Note: the PDK is modified. The flow below ran on IHP SG13G2 with a modified .lib file, in which the cells' delays, pin capacitances and power were randomly rescaled. The results are therefore not those of the original IHP SG13G2. The other PDK files (.lef, .gds, wire RC) are unchanged.

$ cat config.mk
export PLATFORM = ihp-sg13g2
export DESIGN_NAME = ext_unit_pipe
export DESIGN_NICKNAME = d
export VERILOG_FILES = /design/src/rtl/ext_pkg.sv /design/src/rtl/ext_core.sv /design/src/rtl/ext_unit_pipe.sv
export SDC_FILE = /design/constraint.sdc
export NUM_CORES = 1
export LEC_CHECK = 0
export BUFFER_PORTS_ARGS = -buffer_cell sg13g2_buf_2
export CAP_MARGIN = 20
export CORE_AREA = 22 22 152 155
export CTS_CLUSTER_DIAMETER = 150
export DETAILED_ROUTE_END_ITERATION = 12
export DIE_AREA = 0 0 174 177
export LIB_FILES = /design/modified/sg13g2_stdcell_typ_1p20V_25C.lib
export PLACE_DENSITY = 0.77
export SETUP_SLACK_MARGIN = 0.05
export SLEW_MARGIN = 20
export SYNTH_ARGS = -nofsm -noshare
export SYNTH_HDL_FRONTEND = slang
export SYNTH_HIERARCHICAL = 1
export SYNTH_SLANG_ARGS = --single-unit
$ cat constraint.sdc
create_clock -name clk -period 0.9 [get_ports clk]
set_input_delay 0.045 -clock clk [delete_from_list [all_inputs] [get_ports clk]]
set_output_delay 0.045 -clock clk [all_outputs]
set_load 0.005 [all_outputs]
$ cat src/rtl/ext_pkg.sv
// Shared types and constants for the immediate-extension datapath.
package ext_pkg;

  typedef enum logic [1:0] {
    EXT_ZERO      = 2'd0,
    EXT_SIGN      = 2'd1,
    EXT_SIGN_SHL2 = 2'd2,
    EXT_UPPER     = 2'd3
  } ext_mode_t;

  localparam int UPPER_SHIFT = 16;
  localparam int SHL2_SHIFT  = 2;

endpackage

$ cat src/rtl/ext_core.sv
// Combinational field-to-word extension: takes an already-masked field and
// its length, and produces the extended word plus truncation/error flags.
module ext_core
  import ext_pkg::*;
#(
  parameter int IN_BITS  = 26,
  parameter int REG_BITS = 32,
  parameter int LEN_BITS = $clog2(IN_BITS + 1)
) (
  input  logic [IN_BITS-1:0]  i_field,
  input  logic [LEN_BITS-1:0] i_len,
  input  logic                i_sign,
  input  ext_mode_t           i_mode,
  input  logic                i_err,
  output logic [REG_BITS-1:0] o_data,
  output logic                o_trunc,
  output logic                o_err
);

  logic [REG_BITS-1:0] w_ext;
  logic [REG_BITS-1:0] w_len_mask;
  logic [REG_BITS-1:0] w_sext;

  assign w_ext      = {{(REG_BITS-IN_BITS){1'b0}}, i_field};
  assign w_len_mask = ~({REG_BITS{1'b1}} << i_len);
  assign w_sext     = w_ext | (i_sign ? ~w_len_mask : '0);

  always_comb begin
    o_data  = '0;
    o_trunc = 1'b0;
    o_err   = i_err;
    if (!i_err) begin
      case (i_mode)
        EXT_ZERO:      o_data = w_ext;
        EXT_SIGN:      o_data = w_sext;
        EXT_SIGN_SHL2: o_data = w_sext << SHL2_SHIFT;
        EXT_UPPER: begin
          o_data  = w_ext << UPPER_SHIFT;
          // Any set field bit that lands above the word after the shift is lost.
          o_trunc = |(i_field >> (REG_BITS - UPPER_SHIFT));
        end
        default:       o_data = '0;
      endcase
    end
  end

endmodule

$ cat src/rtl/ext_unit_pipe.sv
// Two-stage pipelined immediate-extension unit: stage 1 masks and captures
// the request, stage 2 captures the extended result from ext_core.
module ext_unit_pipe
  import ext_pkg::*;
#(
  parameter int IN_BITS  = 26,
  parameter int REG_BITS = 32,
  parameter int LEN_BITS = $clog2(IN_BITS + 1)
) (
  input  logic                clk,
  input  logic                rst_n,
  input  logic                in_valid,
  output logic                in_ready,
  input  logic [IN_BITS-1:0]  in_imm,
  input  logic [LEN_BITS-1:0] field_len,
  input  logic [1:0]          mode,
  output logic                out_valid,
  input  logic                out_ready,
  output logic [REG_BITS-1:0] out_data,
  output logic                out_trunc,
  output logic                out_err
);

  localparam logic [LEN_BITS-1:0] MAX_LEN = LEN_BITS'(IN_BITS);

  logic [LEN_BITS-1:0] w_len_m1;
  logic [IN_BITS-1:0]  w_mask;
  logic [IN_BITS-1:0]  w_sign_pick;
  logic                w_sign;
  logic                w_len_err;
  logic                w_s1_adv;
  logic                w_in_fire;
  logic [REG_BITS-1:0] w_data;
  logic                w_trunc;
  logic                w_err;

  logic                r_s1_valid;
  logic [IN_BITS-1:0]  r_s1_field;
  logic [LEN_BITS-1:0] r_s1_len;
  logic                r_s1_sign;
  logic                r_s1_err;
  ext_mode_t           r_s1_mode;

  logic                r_s2_valid;
  logic [REG_BITS-1:0] r_s2_data;
  logic                r_s2_trunc;
  logic                r_s2_err;

  // A zero length wraps w_len_m1 past the bus, so the sign pick becomes 0.
  assign w_len_m1    = field_len - LEN_BITS'(1);
  assign w_mask      = ~({IN_BITS{1'b1}} << field_len);
  assign w_sign_pick = {{(IN_BITS-1){1'b0}}, 1'b1} << w_len_m1;
  assign w_sign      = |(in_imm & w_sign_pick);
  assign w_len_err   = (field_len == '0) || (field_len > MAX_LEN);

  // valid/ready: a transfer happens on any rising edge where both are high;
  // in_ready depends only on pipeline state and downstream ready, never on in_valid.
  assign w_s1_adv  = r_s1_valid && (!r_s2_valid || out_ready);
  assign in_ready  = rst_n && (!r_s1_valid || w_s1_adv);
  assign w_in_fire = in_valid && in_ready;

  always_ff @(posedge clk) begin
    if (!rst_n) begin
      r_s1_valid <= 1'b0;
      r_s1_field <= '0;
      r_s1_len   <= '0;
      r_s1_sign  <= 1'b0;
      r_s1_err   <= 1'b0;
      r_s1_mode  <= EXT_ZERO;
    end else if (w_in_fire) begin
      r_s1_valid <= 1'b1;
      r_s1_field <= in_imm & w_mask;
      r_s1_len   <= field_len;
      r_s1_sign  <= w_sign;
      r_s1_err   <= w_len_err;
      r_s1_mode  <= ext_mode_t'(mode);
    end else if (w_s1_adv) begin
      r_s1_valid <= 1'b0;
    end
  end

  ext_core #(
    .IN_BITS  (IN_BITS),
    .REG_BITS (REG_BITS),
    .LEN_BITS (LEN_BITS)
  ) u_core (
    .i_field (r_s1_field),
    .i_len   (r_s1_len),
    .i_sign  (r_s1_sign),
    .i_mode  (r_s1_mode),
    .i_err   (r_s1_err),
    .o_data  (w_data),
    .o_trunc (w_trunc),
    .o_err   (w_err)
  );

  always_ff @(posedge clk) begin
    if (!rst_n) begin
      r_s2_valid <= 1'b0;
      r_s2_data  <= '0;
      r_s2_trunc <= 1'b0;
      r_s2_err   <= 1'b0;
    end else if (w_s1_adv) begin
      r_s2_valid <= 1'b1;
      r_s2_data  <= w_data;
      r_s2_trunc <= w_trunc;
      r_s2_err   <= w_err;
    end else if (out_ready) begin
      r_s2_valid <= 1'b0;
    end
  end

  assign out_valid = r_s2_valid;
  assign out_data  = r_s2_data;
  assign out_trunc = r_s2_trunc;
  assign out_err   = r_s2_err;

endmodule

$ cat ihp-sg13g2_excerpts/config.mk
# From ihp-sg13g2/config.mk (excerpt)
# A value set with ?= is a default, which the design's own settings replace.
export DONT_USE_CELLS += \
sg13g2_lgcp_1 \
sg13g2_sighold \
sg13g2_slgcp_1 \
sg13g2_dfrbp_2
export IO_PLACER_V ?= Metal2
export IO_PLACER_H ?= Metal3
export MIN_ROUTING_LAYER    ?= Metal2
export MAX_ROUTING_LAYER    ?= Metal5
$ cat ihp-sg13g2_excerpts/tech.lef
# From ihp-sg13g2/lef/sg13g2_tech.lef (excerpt)
LAYER Metal2
  TYPE ROUTING ;
  DIRECTION VERTICAL ;
  PITCH 0.48 ;
  WIDTH 0.20 ;
END Metal2
LAYER Metal3
  TYPE ROUTING ;
  DIRECTION HORIZONTAL ;
  PITCH 0.42 ;
  WIDTH 0.20 ;
END Metal3
LAYER Metal4
  TYPE ROUTING ;
  DIRECTION VERTICAL ;
  PITCH 0.48 ;
  WIDTH 0.20 ;
END Metal4
LAYER Metal5
  TYPE ROUTING ;
  DIRECTION HORIZONTAL ;
  PITCH 0.42 ;
  WIDTH 0.20 ;
END Metal5
# From ihp-sg13g2/lef/sg13g2_stdcell.lef (excerpt)
SITE CoreSite
  CLASS CORE ;
  SIZE 0.48 BY 3.78 ;
END CoreSite
$ cat ihp-sg13g2_excerpts/setRC.tcl
# From ihp-sg13g2/setRC.tcl (excerpt)
# kohm/um and pF/um, for estimates until the routed wires are extracted.
set_layer_rc -layer Metal2 -resistance 2.53519E-03 -capacitance 1.69121E-04
set_layer_rc -layer Metal3 -resistance 1.54329E-03 -capacitance 1.82832E-04
set_layer_rc -layer Metal4 -resistance 6.31424E-04 -capacitance 1.66454E-04
set_layer_rc -layer Metal5 -resistance 6.84051E-04 -capacitance 8.57431E-05
set_wire_rc -signal -resistance 2.07259E-03 -capacitance 1.73072E-04
set_wire_rc -clock -resistance 2.48603E-03 -capacitance 1.44812E-04
$ cat ihp-sg13g2_excerpts/modified/cells.lib
/* modified .lib (not the original values) */
/* Excerpt of the modified library that the flow read. Cells: for some kinds of gate, the type with
   the most total area after synthesis of run 1. It also covers part of the worst setup path after
   layout of run 1. Some of that path's arcs have their delay table, with only the index points near
   the path's slews and loads. The other tables are samples, cut to their first index points. Other
   cells, attributes and tables are omitted. */
/* /design/modified/sg13g2_stdcell_typ_1p20V_25C.lib (modified) */
library (sg13g2_stdcell_typ_1p20V_25C) {
  delay_model : table_lookup;
  capacitive_load_unit (1,pf);
  leakage_power_unit : "1pW";
  time_unit : "1ns";
  voltage_unit : "1V";
  nom_voltage : 1.2;
  power_lut_template (POWER_7x7ds1) {
    variable_1 : input_transition_time;
    variable_2 : total_output_net_capacitance;
  }
  lu_table_template (TIMING_DELAY_7x7ds1) {
    variable_1 : input_net_transition;
    variable_2 : total_output_net_capacitance;
  }
  power_lut_template (passive_POWER_7x1ds1) {
    variable_1 : input_transition_time;
  }
  cell (sg13g2_a21oi_1) {
    area : 9.072;
    cell_leakage_power : 145.386;
    pin (Y) {
      direction : "output";
      function : "!((A1*A2)+B1)";
    }
    pin (A1) {
      direction : "input";
      capacitance : 0.00253169;
      rise_capacitance : 0.00250817;
      fall_capacitance : 0.00255521;
    }
    pin (A2) {
      direction : "input";
      capacitance : 0.00256157;
      rise_capacitance : 0.00260049;
      fall_capacitance : 0.00252265;
    }
    pin (B1) {
      direction : "input";
      capacitance : 0.00241776;
      rise_capacitance : 0.00247699;
      fall_capacitance : 0.00235854;
    }
  }
  cell (sg13g2_a21oi_2) {
    area : 14.5152;
    pin (Y) {
      direction : "output";
      function : "!((A1*A2)+B1)";
      timing () {
        related_pin : "A1";
        timing_sense : negative_unate;
        timing_type : combinational;
        cell_rise (TIMING_DELAY_7x7ds1) {
          index_1 ("0.0186, 0.0966");
          index_2 ("0.001, 0.0468, 0.078");
          values ( \
            "0.0490926, 0.205298, 0.309352", \
            "0.0773926, 0.242527, 0.34711" \
          );
        }
      }
    }
    pin (A1) {
      direction : "input";
      capacitance : 0.00488295;
      rise_capacitance : 0.00483681;
      fall_capacitance : 0.00492909;
    }
    pin (A2) {
      direction : "input";
      capacitance : 0.00510744;
      rise_capacitance : 0.00518394;
      fall_capacitance : 0.00503093;
    }
    pin (B1) {
      direction : "input";
      capacitance : 0.00473769;
      rise_capacitance : 0.00485659;
      fall_capacitance : 0.00461879;
    }
  }
  cell (sg13g2_and2_1) {
    area : 9.072;
    cell_leakage_power : 172.013;
    pin (X) {
      direction : "output";
      function : "(A*B)";
      timing () {
        related_pin : "B";
        timing_sense : positive_unate;
        timing_type : combinational;
        cell_rise (TIMING_DELAY_7x7ds1) {
          index_1 ("0.0186, 0.0966, 0.174");
          index_2 ("0.001, 0.0234, 0.039");
          values ( \
            "0.063778, 0.125736, 0.164967", \
            "0.0916038, 0.154273, 0.193554", \
            "0.110574, 0.174321, 0.213654" \
          );
        }
      }
    }
    pin (A) {
      direction : "input";
      capacitance : 0.00246628;
      rise_capacitance : 0.00246804;
      fall_capacitance : 0.00246452;
    }
    pin (B) {
      direction : "input";
      capacitance : 0.00246004;
      rise_capacitance : 0.00251181;
      fall_capacitance : 0.00240826;
    }
  }
  cell (sg13g2_buf_2) {
    area : 9.072;
    pin (X) {
      direction : "output";
      function : "A";
      timing () {
        related_pin : "A";
        timing_sense : positive_unate;
        timing_type : combinational;
        cell_fall (TIMING_DELAY_7x7ds1) {
          index_1 ("0.0186, 0.0966, 0.174");
          index_2 ("0.001, 0.0468, 0.078");
          values ( \
            "0.0610477, 0.122568, 0.157706", \
            "0.0973287, 0.160149, 0.195372", \
            "0.121182, 0.185907, 0.221283" \
          );
        }
      }
    }
    pin (A) {
      direction : "input";
      capacitance : 0.00261926;
      rise_capacitance : 0.002663;
      fall_capacitance : 0.00257552;
    }
  }
  cell (sg13g2_buf_8) {
    area : 23.5872;
    cell_leakage_power : 865.863;
    pin (X) {
      direction : "output";
      function : "A";
    }
    pin (A) {
      direction : "input";
      capacitance : 0.00856578;
      rise_capacitance : 0.00870885;
      fall_capacitance : 0.00842272;
    }
  }
  cell (sg13g2_dfrbpq_1) {
    area : 48.9888;
    cell_leakage_power : 617.724;
    pin (Q) {
      direction : "output";
      function : "IQ";
    }
    pin (CLK) {
      direction : "input";
      capacitance : 0.00321283;
      rise_capacitance : 0.00344445;
      fall_capacitance : 0.00294261;
      internal_power () {
        rise_power (passive_POWER_7x1ds1) {
          index_1 ("0.0186, 0.0966");
          values ( \
            "0.0127038, 0.0122596" \
          );
        }
      }
    }
    pin (D) {
      direction : "input";
      capacitance : 0.00164676;
      rise_capacitance : 0.00163505;
      fall_capacitance : 0.00165848;
    }
    pin (RESET_B) {
      direction : "input";
      capacitance : 0.00590053;
      rise_capacitance : 0.00591204;
      fall_capacitance : 0.00589092;
    }
    ff (IQ,IQN) {
      clear : "RESET_B'";
      clocked_on : "CLK";
      next_state : "D";
    }
  }
  cell (sg13g2_dfrbpq_2) {
    area : 50.8032;
    pin (Q) {
      direction : "output";
      function : "IQ";
      timing () {
        related_pin : "CLK";
        timing_sense : non_unate;
        timing_type : rising_edge;
        cell_fall (TIMING_DELAY_7x7ds1) {
          index_1 ("0.0186, 0.0966, 0.174");
          index_2 ("0.001, 0.0468, 0.078");
          values ( \
            "0.121761, 0.167293, 0.192886", \
            "0.149192, 0.194672, 0.220293", \
            "0.167672, 0.213148, 0.238772" \
          );
        }
      }
    }
    pin (CLK) {
      direction : "input";
      capacitance : 0.00322371;
      rise_capacitance : 0.00345572;
      fall_capacitance : 0.00295302;
    }
    pin (D) {
      direction : "input";
      capacitance : 0.001651;
      rise_capacitance : 0.00163946;
      fall_capacitance : 0.00166256;
    }
    pin (RESET_B) {
      direction : "input";
      capacitance : 0.00595164;
      rise_capacitance : 0.00596365;
      fall_capacitance : 0.00594162;
    }
    ff (IQ,IQN) {
      clear : "RESET_B'";
      clocked_on : "CLK";
      next_state : "D";
    }
  }
  cell (sg13g2_inv_1) {
    area : 5.4432;
    cell_leakage_power : 76.2339;
    pin (Y) {
      direction : "output";
      function : "!(A)";
      timing () {
        related_pin : "A";
        timing_sense : negative_unate;
        timing_type : combinational;
        cell_rise (TIMING_DELAY_7x7ds1) {
          index_1 ("0.0186, 0.0966, 0.174");
          index_2 ("0.001, 0.0234, 0.039");
          values ( \
            "0.0217986, 0.0899907, 0.135825", \
            "0.0422234, 0.135022, 0.182683", \
            "0.0524269, 0.170692, 0.223911" \
          );
        }
      }
    }
    pin (A) {
      direction : "input";
      capacitance : 0.00260938;
      rise_capacitance : 0.00265647;
      fall_capacitance : 0.0025623;
    }
  }
  cell (sg13g2_mux2_1) {
    area : 18.144;
    cell_leakage_power : 177.364;
    pin (X) {
      direction : "output";
      function : "(!S*A0)+(S*A1)";
      timing () {
        related_pin : "A0";
        timing_sense : positive_unate;
        timing_type : combinational;
        cell_rise (TIMING_DELAY_7x7ds1) {
          index_1 ("0.174, 0.3294, 0.6408");
          index_2 ("0.001, 0.0234, 0.039");
          values ( \
            "0.101014, 0.153344, 0.185851", \
            "0.126418, 0.179793, 0.212116", \
            "0.161613, 0.219522, 0.251453" \
          );
        }
      }
      internal_power () {
        related_pin : "S";
        rise_power (POWER_7x7ds1) {
          index_1 ("0.0186, 0.0966, 0.174");
          index_2 ("0.001, 0.0234");
          values ( \
            "0.0165197, 0.0172124", \
            "0.0163535, 0.017011", \
            "0.0162967, 0.0168254" \
          );
        }
      }
    }
    pin (A0) {
      direction : "input";
      capacitance : 0.00308641;
      rise_capacitance : 0.00313354;
      fall_capacitance : 0.00303927;
    }
    pin (A1) {
      direction : "input";
      capacitance : 0.00320192;
      rise_capacitance : 0.00324886;
      fall_capacitance : 0.00315498;
    }
    pin (S) {
      direction : "input";
      capacitance : 0.00560584;
      rise_capacitance : 0.00565721;
      fall_capacitance : 0.00555447;
    }
  }
  cell (sg13g2_nand2_1) {
    area : 7.2576;
    cell_leakage_power : 54.4346;
    pin (Y) {
      direction : "output";
      function : "!(A*B)";
    }
    pin (A) {
      direction : "input";
      capacitance : 0.0024819;
      rise_capacitance : 0.00251777;
      fall_capacitance : 0.00244603;
    }
    pin (B) {
      direction : "input";
      capacitance : 0.00256118;
      rise_capacitance : 0.00266259;
      fall_capacitance : 0.00245977;
    }
  }
  cell (sg13g2_nand2_2) {
    area : 10.8864;
    pin (Y) {
      direction : "output";
      function : "!(A*B)";
      timing () {
        related_pin : "A";
        timing_sense : negative_unate;
        timing_type : combinational;
        cell_fall (TIMING_DELAY_7x7ds1) {
          index_1 ("0.0186, 0.0966, 0.174");
          index_2 ("0.001, 0.0468");
          values ( \
            "0.0224848, 0.104074", \
            "0.039418, 0.137607", \
            "0.0489721, 0.166733" \
          );
        }
      }
    }
    pin (A) {
      direction : "input";
      capacitance : 0.00480879;
      rise_capacitance : 0.00488843;
      fall_capacitance : 0.00472917;
    }
    pin (B) {
      direction : "input";
      capacitance : 0.00491329;
      rise_capacitance : 0.00511899;
      fall_capacitance : 0.0047076;
    }
  }
  cell (sg13g2_nand2b_1) {
    area : 9.072;
    pin (Y) {
      direction : "output";
      function : "!(!A_N*B)";
      timing () {
        related_pin : "A_N";
        timing_sense : positive_unate;
        timing_type : combinational;
        cell_rise (TIMING_DELAY_7x7ds1) {
          index_1 ("0.0186, 0.0966");
          index_2 ("0.001, 0.0234");
          values ( \
            "0.0421928, 0.095226", \
            "0.0692073, 0.122703" \
          );
        }
      }
    }
    pin (A_N) {
      direction : "input";
      capacitance : 0.00192827;
      rise_capacitance : 0.00195401;
      fall_capacitance : 0.00190254;
    }
    pin (B) {
      direction : "input";
      capacitance : 0.00260182;
      rise_capacitance : 0.00270359;
      fall_capacitance : 0.00250005;
    }
  }
  cell (sg13g2_nor3_1) {
    area : 9.072;
    cell_leakage_power : 119.806;
    pin (Y) {
      direction : "output";
      function : "!(A+B+C)";
      timing () {
        related_pin : "A";
        timing_sense : negative_unate;
        timing_type : combinational;
        cell_rise (TIMING_DELAY_7x7ds1) {
          index_1 ("0.0186, 0.0966");
          index_2 ("0.001, 0.0234, 0.039");
          values ( \
            "0.0591103, 0.212214, 0.317349", \
            "0.0788018, 0.233298, 0.338763" \
          );
        }
      }
    }
    pin (A) {
      direction : "input";
      capacitance : 0.00289054;
      rise_capacitance : 0.00285132;
      fall_capacitance : 0.00292975;
    }
    pin (B) {
      direction : "input";
      capacitance : 0.00290137;
      rise_capacitance : 0.00289214;
      fall_capacitance : 0.0029106;
    }
    pin (C) {
      direction : "input";
      capacitance : 0.00278281;
      rise_capacitance : 0.00285713;
      fall_capacitance : 0.00270849;
    }
  }
  cell (sg13g2_o21ai_1) {
    area : 9.072;
    cell_leakage_power : 119.042;
    pin (Y) {
      direction : "output";
      function : "!((A1+A2)*B1)";
      timing () {
        related_pin : "A1";
        timing_sense : negative_unate;
        timing_type : combinational;
        cell_rise (TIMING_DELAY_7x7ds1) {
          index_1 ("0.0186, 0.0966, 0.174");
          index_2 ("0.001, 0.0234, 0.039");
          values ( \
            "0.0447838, 0.14983, 0.221759", \
            "0.0638834, 0.171541, 0.24366", \
            "0.0763023, 0.190123, 0.262505" \
          );
        }
      }
      internal_power () {
        related_pin : "B1";
        rise_power (POWER_7x7ds1) {
          index_1 ("0.0186, 0.0966, 0.174");
          index_2 ("0.001, 0.0234");
          values ( \
            "0.00198506, 0.00258703", \
            "0.00180529, 0.00231037", \
            "0.00197909, 0.00214082" \
          );
        }
      }
    }
    pin (A1) {
      direction : "input";
      capacitance : 0.00387728;
      rise_capacitance : 0.00398381;
      fall_capacitance : 0.00377076;
    }
    pin (A2) {
      direction : "input";
      capacitance : 0.00384169;
      rise_capacitance : 0.00405667;
      fall_capacitance : 0.00362671;
    }
    pin (B1) {
      direction : "input";
      capacitance : 0.00369107;
      rise_capacitance : 0.00379456;
      fall_capacitance : 0.00358759;
    }
  }
  cell (sg13g2_or2_1) {
    area : 9.072;
    cell_leakage_power : 81.5754;
    pin (X) {
      direction : "output";
      function : "(A+B)";
      timing () {
        related_pin : "A";
        timing_sense : positive_unate;
        timing_type : combinational;
        cell_rise (TIMING_DELAY_7x7ds1) {
          index_1 ("0.0186, 0.0966, 0.174");
          index_2 ("0.001, 0.0234");
          values ( \
            "0.0546757, 0.118671", \
            "0.0907245, 0.155227", \
            "0.113972, 0.179318" \
          );
        }
      }
    }
    pin (A) {
      direction : "input";
      capacitance : 0.001975;
      rise_capacitance : 0.00196744;
      fall_capacitance : 0.00198255;
    }
    pin (B) {
      direction : "input";
      capacitance : 0.0018377;
      rise_capacitance : 0.00187917;
      fall_capacitance : 0.00179622;
    }
  }
  cell (sg13g2_tiehi) {
    area : 7.2576;
    cell_leakage_power : 62.7114;
    pin (L_HI) {
      direction : "output";
      function : "1";
    }
  }
  cell (sg13g2_xnor2_1) {
    area : 14.5152;
    cell_leakage_power : 146.075;
    pin (Y) {
      direction : "output";
      function : "!(A^B)";
      timing () {
        related_pin : "A";
        timing_sense : non_unate;
        timing_type : combinational;
        cell_rise (TIMING_DELAY_7x7ds1) {
          index_1 ("0.0186, 0.0966");
          index_2 ("0.001, 0.0234");
          values ( \
            "0.0391652, 0.134219", \
            "0.0589952, 0.15738" \
          );
        }
      }
    }
    pin (A) {
      direction : "input";
      capacitance : 0.00646506;
      rise_capacitance : 0.00650323;
      fall_capacitance : 0.00642689;
    }
    pin (B) {
      direction : "input";
      capacitance : 0.00585156;
      rise_capacitance : 0.00587605;
      fall_capacitance : 0.00582706;
    }
  }
}
# results with the modified .lib
Use of the excerpt's cells after synthesis of run 1 --
Instances and area:
- dfrbpq_1 | number 71, area 3478.2 µm²
- o21ai_1 | number 81, area 734.8 µm²
- mux2_1 | number 39, area 707.6 µm²
- and2_1 | number 53, area 480.8 µm²
- a21oi_1 | number 46, area 417.3 µm²
- nand2_1 | number 42, area 304.8 µm²
- nor3_1 | number 27, area 244.9 µm²
- buf_8 | number 9, area 212.3 µm²
- buf_2 | number 14, area 127.0 µm²
- nand2b_1 | number 11, area 99.8 µm²
- inv_1 | number 17, area 92.5 µm²
- or2_1 | number 10, area 90.7 µm²
- xnor2_1 | number 2, area 29.0 µm²
- nand2_2 | number 1, area 10.9 µm²
- tiehi | number 1, area 7.3 µm²
- types not in the excerpt (23) | number 155, area 1679.5 µm²
- all cells | number 579, area 8717.5 µm²

Worst setup path after layout of run 1, arc by arc --
With extracted wires. A load is pins plus wire; the timer also models wire resistance, so a delay can differ from the table's value at that load.
Start of the path: kind reg2reg, launch clock arrival 0.3323 ns
Arcs:
- dfrbpq_2 | pins CLK to Q, edge in and out rise to fall, input wire delay 0.0000 ns, input transition 0.0336 ns, fanout 4, output load 0.0234 pF, arc delay 0.1492 ns, output arrival 0.4814 ns
- buf_2 | pins A to X, edge in and out fall to fall, input wire delay 0.0001 ns, input transition 0.0352 ns, fanout 2, output load 0.0136 pF, arc delay 0.0857 ns, output arrival 0.5673 ns
- a21oi_2 | pins A1 to Y, edge in and out fall to rise, input wire delay 0.0003 ns, input transition 0.0333 ns, fanout 1, output load 0.0108 pF, arc delay 0.0881 ns, output arrival 0.6556 ns
- nand2b_1 | pins A_N to Y, edge in and out rise to rise, input wire delay 0.0002 ns, input transition 0.0831 ns, fanout 2, output load 0.0124 pF, arc delay 0.0917 ns, output arrival 0.7476 ns
- nand2_2 | pins A to Y, edge in and out rise to fall, input wire delay 0.0002 ns, input transition 0.0554 ns, fanout 1, output load 0.0109 pF, arc delay 0.0497 ns, output arrival 0.7975 ns
- a221oi_1 | pins B2 to Y, edge in and out fall to rise, input wire delay 0.0002 ns, input transition 0.0395 ns, fanout 1, output load 0.0150 pF, arc delay 0.2755 ns, output arrival 1.0732 ns
- mux2_1 | pins A0 to X, edge in and out rise to rise, input wire delay 0.0004 ns, input transition 0.2811 ns, fanout 1, output load 0.0030 pF, arc delay 0.1233 ns, output arrival 1.1969 ns
- and2_1 | pins B to X, edge in and out rise to rise, input wire delay 0.0000 ns, input transition 0.0262 ns, fanout 1, output load 0.0018 pF, arc delay 0.0686 ns, output arrival 1.2656 ns
At the end point: arrival time 1.2656 ns, data required time 1.1508 ns, setup slack -0.1147 ns

# results with the modified .lib
==> flow_metrics.py, run 1 <==
metrics = {
    "status": {
        "outcome": "finished with violations",
        "violations": "fanout limit, setup timing",
    },
    "floorplan": {
        "core_um2": 17100,
        "die_x_um": 174,
        "io_pins": 73,
        "die_area_um2": 30800,
        "taps": 0,
        "std_cell_rows": 35,
        "start_util_pct": 50.8,
        "fp.dieH_um": 177,
    },
    "logic_synthesis": {
        "synth_flop_cell": "dfrbpq_1",
        "synthCells": 579,
        "ys_ff_latch": 71,
        "yosys_warnings": 4,
        "syn-cell-area_um2": 8720,
        "ys_types": 38,
        "ys_seq_area_share_pct": 39.9,
        "postSynthAreaPerCell_um2": 15.1,
    },
    "cts": {
        "cts_tree": "built",
        "insertion_delay_ns": 0.34,
        "cts_max_path_buffers": 2,
        "numCtsBuffers": 17,
        "path_clk_slew_ns": 0.03,
        "htreeDepth": 4,
        "cts_sinks": 71,
        "root_buffer": "buf_4",
    },
    "timing": {
        "finalClockSkew_ns": 0.00907,
        "setup_viol": 28,
        "slew_headroom_pct": 88.8,
        "drv_fanout": 1,
        "final_max_slew_viol_count": 0,
        "rsz0062_at_grt": "true",
        "setup_slack_ns": -0.115,
        "clock.fmax_mhz": 985,
        "post-route-period-util_pct": 113,
        "period_needed_ns": 1.01,
        "hold_violations": 0,
        "worst_slew_pin_slew_ns": 0.281,
    },
    "run": {
        "maxCapViolCount": 0,
    },
    "finish": {
        "nets": 924,
        "area.growth.synth_to_final_pct": 43.6,
        "final_cell_area_um2": 12500,
        "layout-drive-gt1-share_pct": 28.7,
        "utilization_pct": 73.0,
        "diodes": 0,
        "stdcell_count": 894,
    },
    "pwr": {
        "netSwitchingFraction_pct": 17.5,
        "combinationalPowerShare_pct": 18.1,
        "pwr-share-seq_pct": 50.6,
        "internal-power_mw": 8.43,
        "pwr-share-clk_pct": 31.3,
        "peakVddDrop_v": 0.0101,
        "finalPower_mw": 10.2,
        "powerDensity_nw_per_um2": 816,
        "leakagePower_nw": 449,
        "p_switching_mw": 1.79,
    },
    "global_routing": {
        "overflow": 0,
        "antenna_found_initial": 0,
        "grt_max_degree": 17,
        "grt_util_all_layers_pct": 9.99,
        "grt_pass1_wl_mm": 34.9,
        "first_global_vias": 5174,
    },
    "setup_path": {
        "critPathRequiredTime_ns": 1.15,
        "worstSetupStartpointType": "register",
        "arrival_ns": 1.27,
        "crit_fanout": 4,
        "endpoint_kind": "register",
        "criticalPathCategory": "register to register",
    },
    "placement": {
        "placement.io_buffers": 72,
        "place_inst": 786,
        "gp_congestion": 0.562,
        "dpl.hpwl_mm": 17.0,
        "place_area_um2": 10300,
    },
    "route": {
        "drtAntennaViolNets": 0,
        "dr_total_vias": 5452,
        "viasPerCell": 6.10,
        "drc": 0,
        "dr.pass1.iters": 5,
        "routedWlPerCell_um": 26.7,
        "drt_iter0_drc": 501,
        "wl_mm": 23.9,
    },
    "worst_hold_path": {
        "hold_class": "input port to register",
    },
}
-- power by group through the flow --
stage / sequential (mW) / combinational [mW] / clock [mW]
6_report: 5.18 / 1.85 / 3.20
4_1_cts: 5.17 / 1.63 / 3.26
3_3_place_gp: 5.21 / 1.31 / 0
2_1_floorplan: 5.17 / 0.965 / 0
3_5_place_dp: 5.21 / 1.33 / 0
5_1_grt: 5.18 / 1.95 / 3.38
-- final cells by class --
cell class	instances	area [um2]
Timing Repair Buffer	267	3030
Tie cell	71	515
Sequential cell	71	3490
Fill cell	720	4620
Multi-Input combinational cell	440	4830
Clock buffer	26	523
Inverter	19	136
-- state kept, by name, indices dropped and copies added (netlist names) --
name and cells:
out_trunc 1, r_s1_len 5, out_data 32, r_s1_sign 1, r_s1_err 1, out_err 1, r_s1_valid 1, r_s1_field 26
r_s1_mode 2, out_valid 1
-- critical path: stages, from the launching register on --
cell and delay [ns]:
dfrbpq_2 0.15, buf_2 0.09, a21oi_2 0.09, nand2b_1 0.09
nand2_2 0.05, a221oi_1 0.28, mux2_1 0.12, and2_1 0.07
-- layer usage --
| layer | up-vias | share of wire [%] | wire [um] | global-route usage (%) |
|---|---|---|---|---|
| Metal1 | 2644 | - | - | - |
| Metal2 | 2441 | 49 | 11700 | 25.9 |
| Metal3 | 367 | 39 | 9310 | 13.9 |
| Metal4 | 0 | 12 | 2820 | 1.99 |
| Metal5 | - | 0 | 0 | 0 |
-- worst paths after layout --
check                                   from  cells after the start                          to  slack [ns]
setup reg to reg    r_s1_len[1]$_SDFFE_PN0P_                      7   out_data[23]$_SDFFE_PN0P_       -0.11
setup / recovery    r_s1_len[1]$_SDFFE_PN0P_                      7   out_data[23]$_SDFFE_PN0P_       -0.11
hold reg to reg   r_s1_field[0]$_SDFFE_PN0P_                      2  r_s1_field[0]$_SDFFE_PN0P_        0.25
hold / removal                  field_len[1]                      4    r_s1_len[1]$_SDFFE_PN0P_        0.03
-- Yosys cell counts (all sizes together) (11+ instances only) --
master | instances | share of area (%)
o21ai | 81 | 8.4
dfrbpq | 71 | 40
and2 | 54 | 5.6
buf | 48 | 7.3
a21oi | 46 | 4.8
nand2 | 43 | 3.6
mux2 | 42 | 8.8
nand3 | 30 | 3.1
nor3 | 28 | 3.0
nor2 | 26 | 2.4
nor2b | 23 | 2.4
inv | 19 | 1.4
a22oi | 17 | 2.1
a221oi | 12 | 2.0
nand2b | 11 | 1.1
-- logic make-up (layout without fill, tap and decap cells) --
family	Yosys count	after routing	synth area share [%]
multiplexers	43	43	9.24
AO/OA/AOI/OAI	160	160	17.9
other	1	71	0.0833
flip-flops	71	71	39.9
AND/OR/NAND/NOR	235	235	23.8
XOR/XNOR	2	2	0.333
buffers and inverters	67	312	8.74
-- timing repair --
action / 4_1_cts / 5_1_grt
hold buffers: 36 / 0
setup endpoints to repair: 57 / 59
resized for setup: 76 / 69
hold endpoints to repair: 32 / 0
pin swaps: 44 / 31
setup buffers: 34 / 13
-- layout by cell type (no fill, tap or decap), types with 10 or more instances in the layout --
cell type	n
a221oi_1	12
and2_1	50
buf_2	101
mux2_1	39
nor3_2	15
buf_8	47
dlygate4sd3_1	36
buf_1	93
tiehi	71
nand2_2	11
nor2_1	16
buf_4	15
or2_1	10
o21ai_1	81
inv_1	15
a22oi_1	17
nand3_1	30
nor2b_1	21
a21oi_1	16
a21oi_2	30
nand2_1	32
nor3_1	13
nor2_2	10
dfrbpq_1	63
-- per-stage QoR --
| step | setup WS [ns] | hold slack [ns] | TNS, ns |
|---|---|---|---|
| after floorplan | 0.0353 | 0.121 | 0 |
| after global placement | -0.0749 | 0.201 | -0.126 |
| after detailed placement | -0.0900 | 0.201 | -0.370 |
| after CTS | -0.0533 | 0.0143 | -0.259 |
| after global routing | -0.156 | 0.0296 | -2.69 |
| final | -0.115 | 0.0298 | -1.62 |
(Power assumes the default switching activity.)
==> inputs of run 2 (changes only) <==
ABC_AREA = 1   (was unset)
CAP_MARGIN = 10   (was 20)
CORE_AREA = 22 22 153 156   (was 22 22 152 155)
DIE_AREA = 0 0 175 178   (was 0 0 174 177)
REMOVE_ABC_BUFFERS = 1   (was unset)
# results with the modified .lib
==> run 2 against run 1 <==
Net effect: critical path type unchanged; area after synthesis is 1.5% higher; setup slack better by 0.14 ns; largest cell class unchanged; final area down 3.1%; combinational power about the same; the flow finishes with violations (fanout limit); die area up 1.1%.
==> flow_metrics.py, run 2 <==
metrics = {
    "logic_synthesis": {
        "synth_flop_cell": "dfrbpq_1",
        "ys_seq_area_share_pct": 39.3,
        "synth-simple-area-share_pct": 31.9,
        "synth_comb_area_leader": "simple AND/OR/NAND/NOR gates",
        "ys_types": 25,
        "synth_common_cells": "nand2_1, nor2_1, inv_1",
        "synth_compound_area_share_pct": 16.6,
        "synthTopCellsByArea": "dfrbpq_1, nand2_1, nor2_1",
        "synth_top_cell_area_share_pct": 39.3,
        "synth-xor-area-share_pct": 0,
        "post-synth-top-count-cell": "nand2_1",
        "postSynthAreaPerCell_um2": 12.4,
        "syn-cell-area_um2": 8850,
        "yosys_warnings": 4,
        "ys_ff_latch": 71,
        "synth_mux_area_share_pct": 0,
        "synthCells": 713,
        "synth_largest_area_cell": "dfrbpq_1",
    },
    "finish": {
        "layout-drive-gt1-share_pct": 26.1,
        "fillCellCount": 870,
        "final_cell_mix": "nand2_1, buf_2, nor2_1",
        "utilization_pct": 70.3,
        "largest_register_ffs": 32,
        "final_common_cell": "nand2_1",
        "nets": 1016,
        "area.growth.synth_to_final_pct": 37.1,
        "diodes": 0,
    },
    "placement": {
        "placement.io_buffers": 72,
        "gp_congestion": 0.562,
        "dpl.hpwl_mm": 17.2,
    },
    "global_routing": {
        "grt_pass1_wl_mm": 34.7,
        "globalRoutemetal3Util_pct": 13.5,
        "grt_util_all_layers_pct": 9.73,
        "grt_max_degree": 17,
        "overflow": 0,
        "first_global_vias": 5447,
        "busiest_layer": "Metal2",
        "metal2_usage_pct": 25.9,
        "antenna_found_initial": 0,
        "grt_use_metal4_pct": 1.29,
    },
    "timing": {
        "post-route-period-util_pct": 97.2,
        "drv_fanout": 1,
        "final_max_slew_viol_count": 0,
        "rsz0062_at_grt": "true",
        "finalClockSkew_ns": 0.0128,
        "hold_violations": 0,
        "clock.fmax_mhz": 1140,
        "worst_slew_pin_slew_ns": 0.194,
        "tns_ns": 0,
        "period_needed_ns": 0.875,
        "setup_viol": 0,
        "slew_headroom_pct": 92.3,
    },
    "route": {
        "dr_total_vias": 5780,
        "routedWlPerCell_um": 23.6,
        "drt_iter0_drc": 551,
        "drtAntennaViolNets": 0,
        "drc": 0,
        "dr.pass1.iters": 5,
        "viasPerCell": 5.86,
        "wl_mm": 23.2,
    },
    "setup_path": {
        "arrival_ns": 1.13,
        "critPathRequiredTime_ns": 1.15,
        "crit_start": "r_s1_sign$_SDFFE_PN0P_",
        "criticalPathCategory": "register to register",
        "crit_fanout": 6,
        "worstSetupStartpointType": "register",
        "endpoint_kind": "register",
        "r2r_start": "r_s1_sign$_SDFFE_PN0P_",
    },
    "pwr": {
        "pwr-share-clk_pct": 31.0,
        "powerDensity_nw_per_um2": 852,
        "p_switching_mw": 1.95,
        "netSwitchingFraction_pct": 18.9,
        "leakagePower_nw": 447,
        "internal-power_mw": 8.39,
        "combinationalPowerShare_pct": 17.8,
        "pwr-share-seq_pct": 51.2,
        "peakVddDrop_v": 0.0102,
    },
    "floorplan": {
        "die_x_um": 175,
        "taps": 0,
        "core_um2": 17300,
        "io_pins": 73,
        "fp.dieH_um": 178,
        "die_area_um2": 31200,
        "std_cell_rows": 35,
        "start_util_pct": 51.3,
    },
    "cts": {
        "root_buffer": "buf_4",
        "cts_max_path_buffers": 2,
        "path_clk_slew_ns": 0.03,
        "cts_tree": "built",
        "cts_sinks": 71,
        "htreeDepth": 4,
        "numCtsBuffers": 17,
        "insertion_delay_ns": 0.34,
    },
    "status": {
        "outcome": "finished with violations",
        "violations": "fanout limit",
    },
    "worst_hold_path": {
        "min_from": "field_len[3]",
        "hold_class": "input port to register",
    },
    "run": {
        "maxCapViolCount": 0,
    },
}
run 2: cell types whose count changed in the layout (fill, tap and decap cells not counted), moves of 29 or more:
cell / before / now
nand2_1: 32 / 117
nor2_1: 16 / 82
inv_1: 15 / 76
and2_1: 50 / 0
mux2_1: 39 / 0
a21oi_1: 16 / 53
buf_1: 93 / 64
run 2: worst max-delay path, stage by stage, from the launching register on:
cell      delay (ns)
dfrbpq_2        0.16
inv_8           0.03
nor2_2          0.11
buf_8           0.12
nor2_2          0.02
o21ai_1         0.05
nand2_1         0.09
nand2_2         0.04
nand2_2         0.04
nand2_2         0.03
o21ai_1         0.04
a21oi_2         0.06
run 2: kinds of logic after synthesis:
logic type      count (synthesis)
simple gates                  354
compound gates                160
buf+inv                       127
flops                          71
other cells                     1
run 2: area by class of cell:
class | count | area (um2) | share of cell area, %
clock buffers | 26 | 523 | 4.30
inverters | 89 | 541 | 4.45
multi-input cells | 514 | 4620 | 38.1
flip-flops and latches | 71 | 3490 | 28.8
tie cells | 71 | 515 | 4.25
repair buffers | 215 | 2450 | 20.2
run 2: power groups by stage:
stage / logic [mW] / registers [mW] / clock network [mW]
finish: 1.84 / 5.30 / 3.20
floorplan: 0.784 / 5.30 / 0
detailed placement: 1.41 / 5.33 / 0
global placement: 1.38 / 5.32 / 0
global route: 1.98 / 5.31 / 3.40
CTS: 1.56 / 5.28 / 3.26
run 2: final timing paths:
path | cells after the start | slack (ns) | endpoint
min | 5 | 0.03 | r_s1_field[24]$_SDFFE_PN0P_
max | 11 | 0.03 | out_data[22]$_SDFFE_PN0P_
min reg2reg | 2 | 0.23 | r_s1_field[4]$_SDFFE_PN0P_
max reg2reg | 11 | 0.03 | out_data[22]$_SDFFE_PN0P_
run 2: layer usage:
layer / vias up / wire (um)
Metal5: - / 21
Metal4: 8 / 2580
Metal3: 412 / 9080
Metal2: 2548 / 11500
Metal1: 2812 / -
run 2: metrics by stage:
| stage | power [mW] | cell area [um2] | cells | hold WS [ns] | setup WS (ns) |
|---|---|---|---|---|---|
| 3_5_place_dp | 6.74 | 10200 | 894 | 0.206 | -0.00357 |
| 4_1_cts | 10.1 | 11400 | 964 | 0.0156 | 0.0461 |
| 3_3_place_gp | 6.70 | 10200 | 893 | 0.201 | 0.0205 |
| 6_report | 10.3 | 12100 | 986 | 0.0286 | 0.0252 |
| 2_1_floorplan | 6.09 | 8790 | 745 | 0.106 | -0.317 |
| 5_1_grt | 10.7 | 12100 | 986 | 0.0461 | -0.0271 |
run 2: repair_timing:
action | in CTS | in global routing
hold buffers | 37 | 1
setup buffers | 7 | 22
endpoints found under the setup margin | 22 | 61
pin swaps | 3 | 57
gates resized for setup | 6 | 112
hold endpoints to repair | 32 | 1
==> inputs of run 3 (changes only) <==
GPL_ROUTABILITY_DRIVEN = 0   (was unset)
RECOVER_POWER = 100   (was unset)
# results with the modified .lib
==> run 3 against run 2 <==
Net effect: the run still ends with fanout limit unresolved; non-clock buffer count did not move; maximum frequency rose by 0.25%; first-iteration DRC count decreased by 4.4%; global-route usage unchanged; via count increased by 0.17%; utilization is 0.38 points lower; hold slack better by 0.0016 ns; sequential power about the same; critical endpoint unchanged; largest cell class unchanged; highest routed layer unchanged.
==> flow_metrics.py, run 3 (synthesis gave the netlist of run 2 again) <==
metrics = {
    "setup_path": {
        "crit_fanout": 7,
        "r2r_end": "out_data[22]$_SDFFE_PN0P_",
        "r2r_start": "r_s1_mode[0]$_SDFFE_PN0P_",
        "r2r_cells": 9,
        "critPathRequiredTime_ns": 1.15,
        "criticalPathCategory": "register to register",
        "reg2reg_slack_ns": 0.03,
        "worstSetupStartpointType": "register",
        "arrival_ns": 1.12,
        "endpoint_kind": "register",
    },
    "placement": {
        "dpl.hpwl_mm": 17.2,
        "place_ws_ns": -0.00357,
        "placement.io_buffers": 72,
        "place_area_um2": 10200,
    },
    "pwr": {
        "finalPower_mw": 10.3,
        "netSwitchingFraction_pct": 18.9,
        "combinationalPowerShare_pct": 17.6,
        "powerDensity_nw_per_um2": 854,
        "internal-power_mw": 8.37,
        "peakVddDrop_v": 0.0101,
        "pwr-share-clk_pct": 31.0,
        "pwr-share-seq_pct": 51.3,
        "leakagePower_nw": 445,
        "p_switching_mw": 1.95,
    },
    "run": {
        "maxCapViolCount": 0,
    },
    "timing": {
        "clock.fmax_mhz": 1150,
        "rsz0062_at_grt": "true",
        "period_needed_ns": 0.873,
        "post-route-period-util_pct": 97.0,
        "hold_violations": 0,
        "setup_viol": 0,
        "drv_fanout": 1,
        "worst_slew_pin_slew_ns": 0.193,
        "slew_headroom_pct": 92.3,
        "final_max_slew_viol_count": 0,
        "setup_slack_ns": 0.0274,
        "finalClockSkew_ns": 0.0132,
    },
    "floorplan": {
        "std_cell_rows": 35,
        "io_pins": 73,
        "fp.dieH_um": 178,
        "start_util_pct": 51.3,
        "die_area_um2": 31200,
        "core_um2": 17300,
        "die_x_um": 175,
        "taps": 0,
    },
    "cts": {
        "cts_tree": "built",
        "path_clk_slew_ns": 0.03,
        "htreeDepth": 4,
        "cts_sinks": 71,
        "root_buffer": "buf_4",
        "numCtsBuffers": 17,
        "insertion_delay_ns": 0.34,
        "cts_max_path_buffers": 2,
    },
    "finish": {
        "largest_register_ffs": 32,
        "final_cell_mix": "nand2_1, buf_1, nor2_1",
        "multiInputGateArea_um2": 4620,
        "layout-drive-gt1-share_pct": 22.5,
        "area.growth.synth_to_final_pct": 36.4,
        "diodes": 0,
        "fillCellCount": 890,
        "ff_latch_area_um2": 3490,
        "nets": 1016,
        "final_common_cell": "nand2_1",
        "final_cell_area_um2": 12100,
    },
    "global_routing": {
        "overflow": 0,
        "metal2_usage_pct": 25.9,
        "globalRoutemetal3Util_pct": 13.5,
        "grt_use_metal4_pct": 1.29,
        "grt_pass1_wl_mm": 34.7,
        "antenna_found_initial": 0,
        "busiest_layer": "Metal2",
        "grt_util_all_layers_pct": 9.73,
        "grt_max_degree": 17,
        "first_global_vias": 5447,
    },
    "worst_hold_path": {
        "min_from": "field_len[3]",
        "min_to": "r_s1_field[24]$_SDFFE_PN0P_",
        "hold_class": "input port to register",
        "hold_depth": 5,
    },
    "route": {
        "drc": 0,
        "drtAntennaViolNets": 0,
        "drt_iter0_drc": 527,
        "dr_total_vias": 5790,
        "viasPerCell": 5.87,
        "routedWlPerCell_um": 23.5,
        "wl_mm": 23.2,
        "dr.pass1.iters": 5,
    },
    "status": {
        "outcome": "finished with violations",
        "violations": "fanout limit",
    },
}
## run 3: worst max-delay path: stages, from the launching register on
cell and delay (ns):
dfrbpq_2 0.17, nand2_1 0.13, buf_1 0.10, nor2_1 0.08, a21oi_1 0.08, nand2_2 0.05, nand2_2 0.04, nand2_2 0.03
o21ai_1 0.04, a21oi_2 0.06
## run 3: per-layer routing
metal	wire, um	part of all wire, %
Metal2	11300	49
Metal3	9070	39
Metal4	2750	12
Metal5	4	0.017
## run 3: area by class of cell
| class | instances | area share [%] |
|---|---|---|
| multi-input cells | 514 | 38.2 |
| flip-flops and latches | 71 | 28.9 |
| repair buffers | 215 | 19.8 |
| inverters | 89 | 4.48 |
| clock buffers | 26 | 4.33 |
| tie cells | 71 | 4.27 |
## run 3: how the worst max path moves through the flow
stage	startpoint	end	cells after the start
after global routing	r_s1_mode[0]$_SDFFE_PN0P_	out_data[31]$_SDFFE_PN0P_	6
after detailed placement	r_s1_sign$_SDFFE_PN0P_	out_data[23]$_SDFFE_PN0P_	10
after CTS	r_s1_sign$_SDFFE_PN0P_	out_data[23]$_SDFFE_PN0P_	10
after global placement	r_s1_sign$_SDFFE_PN0P_	out_data[3]$_SDFFE_PN0P_	8
after floorplan	out_valid$_SDFFE_PN0P_	out_data[0]$_SDFFE_PN0P_	4
final	r_s1_mode[0]$_SDFFE_PN0P_	out_data[22]$_SDFFE_PN0P_	9
## run 3: power by group through the flow
stage	combinational [mW]	sequential (mW)	clock, mW
after floorplan	0.784	5.30	0
after global placement	1.38	5.32	0
after detailed placement	1.41	5.33	0
after CTS	1.56	5.28	3.26
after global routing	1.96	5.31	3.40
final	1.82	5.30	3.20
## run 3: what timing repair did
action / in CTS / in global routing
gates resized for setup: 6 / 112
pin swaps: 3 / 57
setup buffers: 7 / 22
hold buffers: 37 / 1
endpoints found under the setup margin: 22 / 61
hold endpoints to repair: 32 / 1
## run 3: through the flow
step / std cells / hold slack (ns) / util, % / setup TNS (ns)
after CTS: 964 / 0.0156 / 66.2 / 0
after global placement: 893 / 0.201 / 59.2 / 0
after global routing: 986 / 0.0461 / 69.9 / -0.157
final: 986 / 0.0301 / 69.9 / 0
after detailed placement: 894 / 0.206 / 59.2 / -0.00357
after floorplan: 745 / 0.106 / - / -11.23
